--- src/rtl/tile_judge_if.sv ---
// Tile judge bus: groups the game-control inputs and the score/status outputs of tile_judge.
//   master: drives start, tick, row, key; observes score, lives, hit, miss, playing, game_over
//   slave : the judge itself
interface tile_judge_if #(
    parameter int unsigned SCORE_W = 8
);
    logic               start;      // one-cycle pulse: begin or restart a game
    logic               tick;       // one-cycle strobe: row is valid, new row at the hit line
    logic [3:0]         row;        // bit i = column i has a tile
    logic [3:0]         key;        // raw player buttons, active-high, asynchronous
    logic [SCORE_W-1:0] score;      // tiles hit this game
    logic [3:0]         lives;      // remaining lives
    logic               hit;        // pulse: cycle with at least one correct press
    logic               miss;       // pulse: cycle with at least one miss event
    logic               playing;    // high in PLAY
    logic               game_over;  // high in OVER

    modport master (
        output start, tick, row, key,
        input  score, lives, hit, miss, playing, game_over
    );

    modport slave (
        input  start, tick, row, key,
        output score, lives, hit, miss, playing, game_over
    );
endinterface

--- src/rtl/tile_judge.sv ---
// Tile judge: scores player key presses against the 4-column tile row on the hit line.
// Sits downstream of the tile shift register (tick strobe + row) and feeds the score display
// and game-over logic.
//
// Ports:
//   CLOCK_50  in  system clock, all logic on posedge
//   reset     in  asynchronous active-high reset
//   bus       tile_judge_if.slave
//               start/tick/row/key in; score/lives/hit/miss/playing/game_over out
//
// Parameters:
//   LIVES    lives loaded when a game starts (1..15)
//   SCORE_W  score width; the score saturates at all-ones
//   STRICT   1: pressing an empty column costs a life; 0: such presses are ignored
module tile_judge #(
    parameter int unsigned LIVES   = 3,
    parameter int unsigned SCORE_W = 8,
    parameter bit          STRICT  = 1'b1
) (
    input logic         CLOCK_50,
    input logic         reset,
    tile_judge_if.slave bus
);

    typedef enum logic [1:0] {StIdle, StPlay, StOver} state_e;

    localparam logic [3:0] LivesInit = 4'(LIVES);

    state_e             state_q;

    // Key synchroniser chain plus a registered rising-edge detect.
    logic [3:0]         k0_q, k1_q, k2_q;
    logic [3:0]         press_q;

    // Current window: which columns carry a tile, and which were already hit.
    logic [3:0]         pending_q;
    logic [3:0]         done_q;

    logic [SCORE_W-1:0] score_q;
    logic [3:0]         lives_q;
    logic               hit_q, miss_q, playing_q, game_over_q;

    // Judgement of this cycle's presses against the window.
    logic [3:0]         correct;
    logic [3:0]         wrong;
    logic [3:0]         done_after;
    logic [3:0]         expired;
    logic [2:0]         n_correct;
    logic               miss_ev;
    logic [SCORE_W:0]   score_sum;
    logic [SCORE_W-1:0] score_d;
    logic [3:0]         lives_d;

    always_comb begin
        correct    = press_q & pending_q & ~done_q;
        wrong      = press_q & ~pending_q;
        // Presses are judged against the old window first; only then does a tick close it.
        done_after = done_q | correct;
        expired    = bus.tick ? (pending_q & ~done_after) : 4'b0000;
        miss_ev    = (|expired) | (STRICT & (|wrong));

        n_correct  = 3'(correct[0]) + 3'(correct[1]) + 3'(correct[2]) + 3'(correct[3]);
        score_sum  = {1'b0, score_q} + (SCORE_W + 1)'(n_correct);
        score_d    = score_sum[SCORE_W] ? '1 : score_sum[SCORE_W-1:0];

        // At most one life per cycle, regardless of how many miss events coincide.
        lives_d    = (lives_q != 4'd0) ? lives_q - 4'd1 : 4'd0;
    end

    always_ff @(posedge CLOCK_50 or posedge reset) begin
        if (reset) begin
            state_q     <= StIdle;
            k0_q        <= 4'b0000;
            k1_q        <= 4'b0000;
            k2_q        <= 4'b0000;
            press_q     <= 4'b0000;
            pending_q   <= 4'b0000;
            done_q      <= 4'b0000;
            score_q     <= '0;
            lives_q     <= LivesInit;
            hit_q       <= 1'b0;
            miss_q      <= 1'b0;
            playing_q   <= 1'b0;
            game_over_q <= 1'b0;
        end else begin
            k0_q    <= bus.key;
            k1_q    <= k0_q;
            k2_q    <= k1_q;
            // Registering the edge detect gives a key-to-pulse latency of three edges.
            press_q <= k1_q & ~k2_q;

            hit_q   <= 1'b0;
            miss_q  <= 1'b0;

            if (bus.start) begin
                // start wins over tick and presses in the same cycle; those are dropped.
                state_q     <= StPlay;
                playing_q   <= 1'b1;
                game_over_q <= 1'b0;
                score_q     <= '0;
                lives_q     <= LivesInit;
                pending_q   <= 4'b0000;
                done_q      <= 4'b0000;
            end else begin
                unique case (state_q)
                    StPlay: begin
                        hit_q   <= |correct;
                        miss_q  <= miss_ev;
                        score_q <= score_d;

                        if (bus.tick) begin
                            pending_q <= bus.row;
                            done_q    <= 4'b0000;
                        end else begin
                            done_q    <= done_after;
                        end

                        if (miss_ev) begin
                            lives_q <= lives_d;
                            if (lives_d == 4'd0) begin
                                state_q     <= StOver;
                                playing_q   <= 1'b0;
                                game_over_q <= 1'b1;
                            end
                        end
                    end
                    StIdle, StOver: begin
                        // Waiting for start; ticks and presses are ignored.
                    end
                    default: begin
                        state_q     <= StIdle;
                        playing_q   <= 1'b0;
                        game_over_q <= 1'b0;
                    end
                endcase
            end
        end
    end

    assign bus.score     = score_q;
    assign bus.lives     = lives_q;
    assign bus.hit       = hit_q;
    assign bus.miss      = miss_q;
    assign bus.playing   = playing_q;
    assign bus.game_over = game_over_q;

endmodule

--- src/flat_wrapper.sv ---
// flat-port wrapper written by rule: the top's interface ports become plain ports
module tile_judge_flat 
#(
    parameter int unsigned LIVES   = 3,
    parameter int unsigned SCORE_W = 8,
    parameter bit          STRICT  = 1'b1
)
  (CLOCK_50, reset, bus_start, bus_tick, bus_row, bus_key, bus_score, bus_lives, bus_hit, bus_miss, bus_playing, bus_game_over);
  tile_judge_if #(.SCORE_W(SCORE_W)) bus_i ();
  input logic CLOCK_50;
  input logic reset;
  input wire logic [$bits(bus_i.start)-1:0] bus_start;
  input wire logic [$bits(bus_i.tick)-1:0] bus_tick;
  input wire logic [$bits(bus_i.row)-1:0] bus_row;
  input wire logic [$bits(bus_i.key)-1:0] bus_key;
  output wire logic [$bits(bus_i.score)-1:0] bus_score;
  output wire logic [$bits(bus_i.lives)-1:0] bus_lives;
  output wire logic [$bits(bus_i.hit)-1:0] bus_hit;
  output wire logic [$bits(bus_i.miss)-1:0] bus_miss;
  output wire logic [$bits(bus_i.playing)-1:0] bus_playing;
  output wire logic [$bits(bus_i.game_over)-1:0] bus_game_over;
  assign bus_i.start = bus_start;
  assign bus_i.tick = bus_tick;
  assign bus_i.row = bus_row;
  assign bus_i.key = bus_key;
  assign bus_score = bus_i.score;
  assign bus_lives = bus_i.lives;
  assign bus_hit = bus_i.hit;
  assign bus_miss = bus_i.miss;
  assign bus_playing = bus_i.playing;
  assign bus_game_over = bus_i.game_over;
  tile_judge #(.LIVES(LIVES), .SCORE_W(SCORE_W), .STRICT(STRICT)) u_core (.CLOCK_50(CLOCK_50), .reset(reset), .bus(bus_i));
endmodule
--- config.mk ---
export PLATFORM = asap7
export DESIGN_NAME = tile_judge_flat
export DESIGN_NICKNAME = d
export VERILOG_FILES = /design/src/rtl/tile_judge_if.sv /design/src/rtl/tile_judge.sv /design/src/flat_wrapper.sv
export SDC_FILE = /design/constraint.sdc
export NUM_CORES = 1
export LEC_CHECK = 0
export BUFFER_PORTS_ARGS = -buffer_cell BUFx2_ASAP7_75t_R
export CORE_AREA = 1.2 1.2 10.3 10.5
export CORNER = WC
export DETAILED_ROUTE_END_ITERATION = 10
export DIE_AREA = 0 0 11.5 11.7
export GPL_TIMING_DRIVEN = 0
export HOLD_SLACK_MARGIN = 8.0
export SETUP_SLACK_MARGIN = 15.0
export SYNTH_ARGS = -nofsm -noshare
export SYNTH_HDL_FRONTEND = slang
export SYNTH_SLANG_ARGS = --single-unit
--- constraint.sdc ---
# times in ps, capacitances in fF
create_clock -name CLOCK_50 -period 620 [get_ports CLOCK_50]
set_input_delay 124 -clock CLOCK_50 [delete_from_list [all_inputs] [get_ports CLOCK_50]]
set_output_delay 124 -clock CLOCK_50 [all_outputs]
set_load 10 [all_outputs]
==> out/metrics.cfg, run 1 <==
[timing]
fin_crit_sh = 1.042
slew_headroom = 0.6188
hold_viol = 0
worst_slack_ps = -25.83
clock_skew_ps = 7.459
maxSlewViolCount = 0
fin_crit_ps = 645.8
tightest_slew_ps = 122.0
fmax_mhz = 1548
setup_viol = 7
rsz0062_at_grt = yes

[drt]
wl_per_cell_um = 1.523
vias = 2223
dr.pass1.iters = 4
drc = 0
viasPerCell = 5.897
drt_iter0_markers = 53
drt-total-wl_um = 574
antenna_left = 0

[critical_path]
reg2reg_slack_ps = -26
r2r_cells = 11
worstReg2RegStart = u_core.pending_q[0]
crit_fanout = 5
crit_type = register to register
crit_path_end_kind = register
cp.arrival_ps = 693
rr_endpoint = u_core.bus.score[4]
startpoint_type = register
required_ps = 667

[global_route]
first_global_vias = 2048
grt_max_degree = 21
gr-total-overflow = 0
grt_usage = 0.05292
grt_pass1_wl_um = 924

[placement]
dpl_cell_area_um2 = 38.32
dpl.hpwl_um = 439.4
io_buffers = 27
place.gp.congestion = 0.5298
dp_slack_ps = -51.92
placed_cells = 356

[die]
die_w_um = 11.50
die_height_um = 11.70
rows = 33
core_um2 = 80.35
start_util = 0.4008
ioPinCount = 28
design.die.area_um2 = 134.6

[logic_synthesis]
async_reset_ff_frac = 1.000
yosysUniqueCellTypes = 34
seq_area_frac_synth = 0.4708
synth_top_area_share = 0.4708
synth.area.top_cells = DFFASRHQNx1 (47%), INVx1 (5.6%), OA21x2 (4.4%), AND2x2 (3.8%), OR3x1 (3.5%)
syn_avg_cell_area_um2 = 0.1451
yosysMostFrequentCell = INVx1
ys_ff_latch = 40
yosys_warnings = 1
synth.largest_area_cell = DFFASRHQNx1
synthTopCellsByCount = INVx1 (41), DFFASRHQNx1 (40), AND2x2 (14), OA21x2 (14), OR3x1 (13)
ys.flop_type = DFFASRHQNx1
netlist_instances = 222
synth.cell_area_um2 = 32.21

[finish]
nNetsFinal = 325
syn_to_final_growth_pct = 24.04
final_core_util = 0.4972
final_cell_area_um2 = 39.95
fill_cells = 461
antennaDiodeCount = 0
drive_gt1_frac = 0.3826
instances_no_fill = 377

[clocking]
numCtsBuffers = 5
cts_tree = done
hold_buffers = 0
clock-root-buffer = BUFx2
cts_buffer_depth = 2
clock_latency_ps = 79
cts_max_level = 2
cts.clk_slew.worst_paths_ps = 58
clock_sinks = 40

[status]
violations = negative setup slack
status = complete, but fails checks

[min_path]
holdCritStartpoint = bus_key[2]
min_to = u_core.k0_q[2]
hold_path_depth = 1
hp-class = input pin to register

[power]
p_leak_nw = 431.3
ir_worst_vdd_mv = 1.124
total_power_mw = 0.1295
p_per_area_nw_per_um2 = 3242

[run]
maxCapViolCount = 0

-- stage by stage --
step                      hold slack [ps]  setup TNS, ps
final                               33.77         -112.1
after global routing                24.07         -227.3
after CTS                           29.78         -170.3
after detailed placement            68.02         -131.6
after global placement              67.70         -144.4
after floorplan                     67.23         -4.821
-- area by class of cell --
type,instances,area (um2),share of cell area
Buffer,12,1.094,0.02737
Clock buffer,5,0.3645,0.009124
Clock inverter,2,0.1458,0.003650
Inverter,41,1.823,0.04562
Multi-Input combinational cell,127,14.04,0.3515
Sequential cell,40,15.16,0.3796
Tap cell,66,1.925,0.04818
Tie cell,40,1.750,0.04380
Timing Repair Buffer,44,3.645,0.09124
-- worst max path at each step --
stage | start | endpoint | slack (ps) | cells after the start
CTS | u_core.press_q[0] | u_core.bus.score[4] | -33 | 11
detailed placement | u_core.press_q[0] | u_core.bus.score[5] | -52 | 11
floorplan | u_core.press_q[0] | u_core.bus.score[5] | -5 | 11
finish | u_core.pending_q[0] | u_core.bus.score[4] | -26 | 11
global placement | u_core.press_q[0] | u_core.bus.score[5] | -54 | 11
global route | u_core.press_q[0] | u_core.bus.score[4] | -41 | 11
-- cell families after synthesis --
| family | synth area share |
|---|---|
| AO/OA/AOI/OAI | 0.1983 |
| AND/OR/NAND/NOR | 0.2010 |
| other | 0.001358 |
| XOR/XNOR | 0.01992 |
| buffers and inverters | 0.09190 |
| flip-flops | 0.4708 |
| adder cells (fa/ha/maj) | 0.01675 |
-- worst max-delay path, cell delays in order (launching register included) --
cell,delay (ps)
DFFASRHQNx1,114
NOR2x1,28
AND2x2,38
XNOR2x2,56
FAx1,104
NAND2x1,57
NOR3x1,32
AO33x2,67
BUFx6f,31
BUFx6f,26
OA21x2,36
AOI221x1,23
-- flip-flops by register name (all words and copies together), names as in the netlist --
signal / flops
u_core.pending_q: 4
u_core.state_q: 2
u_core.k0_q: 4
u_core.bus.lives: 4
u_core.done_q: 4
u_core.k1_q: 4
u_core.bus.miss: 1
u_core.press_q: 4
u_core.k2_q: 4
u_core.bus.score: 8
u_core.bus.hit: 1
-- placed cells by master (no fill, tap or decap) --
master,synthesis,routed
BUFx2,10,52
DFFASRHQNx1,40,40
TIEHIx1,1,40
INVx1,41,39
AND2x2,14,14
OA21x2,14,14
OR3x1,13,13
NAND2x1,9,9
AO21x1,8,8
NOR2x1,8,8
OA211x2,8,8
AOI21x1,7,7
BUFx6f,3,6
AND3x1,6,6
OR2x2,4,4
OR5x1,3,3
XNOR2x2,3,3
AO33x2,3,3
AND4x1,2,2
INVx2,0,2
NOR3x1,2,2
OA31x2,2,2
OR2x4,2,2
AO221x1,2,2
NAND3x1,2,2
AOI221x1,2,2
OAI21x1,2,2
OR4x1,2,2
OAI22x1,2,2
FAx1,2,2
INVx3,0,2
BUFx3,0,2
OR4x2,1,1
XOR2x2,1,1
AOI211x1,1,1
AO31x2,1,1
MAJx2,1,1
BUFx12f,0,1
-- per-layer routing --
metal,track usage,vias up,wire (um)
M7,0,-,0
M6,0,0,0
M5,0.01474,0,15
M4,0.01814,17,41
M3,0.1083,92,287
M2,0.1170,1245,230
M1,-,869,-
-- report_power, final --
part / internal (mW) / switching (mW)
registers: 0.0482 / 0.00390
logic: 0.0192 / 0.0308
clock network: 0.00763 / 0.0193
total: 0.0750 / 0.0541
-- what timing repair did --
item	4_1_cts	5_1_grt
endpoints found under the setup margin	7	7
setup buffers	11	4
cloned	0	0
resized for setup	2	2
pin swaps	8	9
Power figures use the tool's default switching activity.
==> inputs of run 2 (changes only) <==
--- a/config.mk
+++ b/config.mk
@@ -6,10 +6,10 @@
 export NUM_CORES = 1
 export LEC_CHECK = 0
 export BUFFER_PORTS_ARGS = -buffer_cell BUFx2_ASAP7_75t_R
-export CORE_AREA = 1.2 1.2 10.3 10.5
+export CORE_AREA = 1.2 1.2 9.5 11.4
 export CORNER = WC
 export DETAILED_ROUTE_END_ITERATION = 10
-export DIE_AREA = 0 0 11.5 11.7
+export DIE_AREA = 0 0 10.7 12.6
 export GPL_TIMING_DRIVEN = 0
 export HOLD_SLACK_MARGIN = 8.0
 export SETUP_SLACK_MARGIN = 15.0
==> run 2 against run 1 <==
Effect of this change: the flow still finishes with violations (negative setup slack); flip-flop and latch count unchanged; via count decreased by 1.3%; combinational power about the same; total power increased by 3.7%; design area increased by 0.77%; die area increased by 0.20%; critical path depth unchanged; largest power group unchanged; highest routed layer unchanged.
==> out/metrics.cfg, run 2 (synthesis gave the netlist of run 1 again) <==
[finish]
final_cell_mix = BUFx2 (53), DFFASRHQNx1 (40), TIEHIx1 (40), INVx1 (39)
largest_reg_flops = 8
final_common_cell = BUFx2
final_cell_area_um2 = 40.26
antennaDiodeCount = 0
fill_cells = 474
register_area_um2 = 15.16
drive_gt1_frac = 0.3806
instances_no_fill = 384
multi_input_area_um2 = 14.04
final_core_util = 0.4909
nNetsFinal = 324
syn_to_final_growth_pct = 24.99

[critical_path]
startpoint_type = register
cp.arrival_ps = 693
crit_path_end_kind = register
crit_fanout = 6
required_ps = 672
r2r_cells = 11
crit_type = register to register

[clocking]
cts_buffer_depth = 2
cts.clk_slew.worst_paths_ps = 63
numCtsBuffers = 5
clock-root-buffer = BUFx2
cts_tree = done
clock_sinks = 40
clock_latency_ps = 82
cts_max_level = 2

[drt]
wl_per_cell_um = 1.495
vias = 2193
viasPerCell = 5.711
antenna_left = 0
dr.pass1.iters = 3
drt_iter0_markers = 57
drt-total-wl_um = 574
drc = 0

[timing]
holdWs_ps = 34.37
setup-tns-final_ps = -69.69
setup_viol = 6
fmax_mhz = 1558
maxSlewViolCount = 0
rsz0062_at_grt = yes
slew_headroom = 0.6270
clock_skew_ps = 12.29
worst_slack_ps = -21.67
tightest_slew_ps = 119.3
fin_crit_ps = 641.7
hold_viol = 0
fin_crit_sh = 1.035

[die]
ioPinCount = 28
start_util = 0.3928
die_height_um = 12.60
rows = 37
die_w_um = 10.70
design.die.area_um2 = 134.8
core_um2 = 82.00

[global_route]
grt_usage = 0.05368
grt_pass1_wl_um = 944
first_global_vias = 2083
gr-total-overflow = 0
grt_max_degree = 21

[power]
p_leak_nw = 428.2
total_power_mw = 0.1343
ir_worst_vdd_mv = 1.086
p_per_area_nw_per_um2 = 3337

[min_path]
hp-class = input pin to async pin

[status]
violations = negative setup slack
status = complete, but fails checks

[placement]
dpl_cell_area_um2 = 38.64
io_buffers = 27
place.gp.congestion = 0.5634
dpl.hpwl_um = 438.8
placed_cells = 364
dp_slack_ps = -53.17

[run]
maxCapViolCount = 0

-- run 2: cell count changes in the layout (fill, tap and decap cells not counted), sizes merged --
cell,before,now
INV,43,42
-- run 2: timing repair --
item	4_1_cts	5_1_grt
endpoints found under the setup margin	7	7
pin swaps	9	9
hold buffers	0	0
resized for setup	2	0
setup buffers	12	2
cloned	0	0
-- run 2: per-layer routing --
metal / global-route usage / up-vias / wire (um)
M7: 0 / - / 0
M6: 0 / 0 / 0
M5: 0.01715 / 0 / 18
M4: 0.01946 / 24 / 40
M3: 0.1122 / 80 / 304
M2: 0.1122 / 1222 / 210
M1: - / 867 / -
-- run 2: final cells by class --
cell class	count	share of cell area
Multi-Input combinational cell	127	0.3488
Clock buffer	6	0.01413
Clock inverter	1	0.002173
Sequential cell	40	0.3767
Tap cell	74	0.05360
Buffer	12	0.02716
Tie cell	40	0.04346
Inverter	41	0.04527
Timing Repair Buffer	43	0.08874
-- run 2: final timing paths --
path	start	end	slack [ps]
hold reg to reg	u_core.k1_q[1]	u_core.k2_q[1]	65
min in group CLOCK_50	bus_key[0]	u_core.k0_q[0]	35
hold / removal	reset	u_core.bus.lives[1]	34
setup reg to reg	u_core.pending_q[1]	u_core.bus.score[4]	-22
setup / recovery	u_core.pending_q[1]	u_core.bus.score[4]	-22
max in group asynchronous	reset	u_core.bus.score[2]	458
-- run 2: report_power, final --
group | switching [mW] | internal (mW)
sequential | 0.00389 | 0.0482
combinational | 0.0309 | 0.0193
clock | 0.0191 | 0.0124
total | 0.0539 | 0.0800
-- run 2: critical path, cell delays in order (launching register included) --
cell and delay (ps):
DFFASRHQNx1 111, NOR2x1 25, AND2x2 37, XNOR2x2 57, FAx1 109, NAND2x1 60, NOR3x1 32, AO33x2 66
BUFx6f 32, BUFx6f 25, OA21x2 36, AOI221x1 23
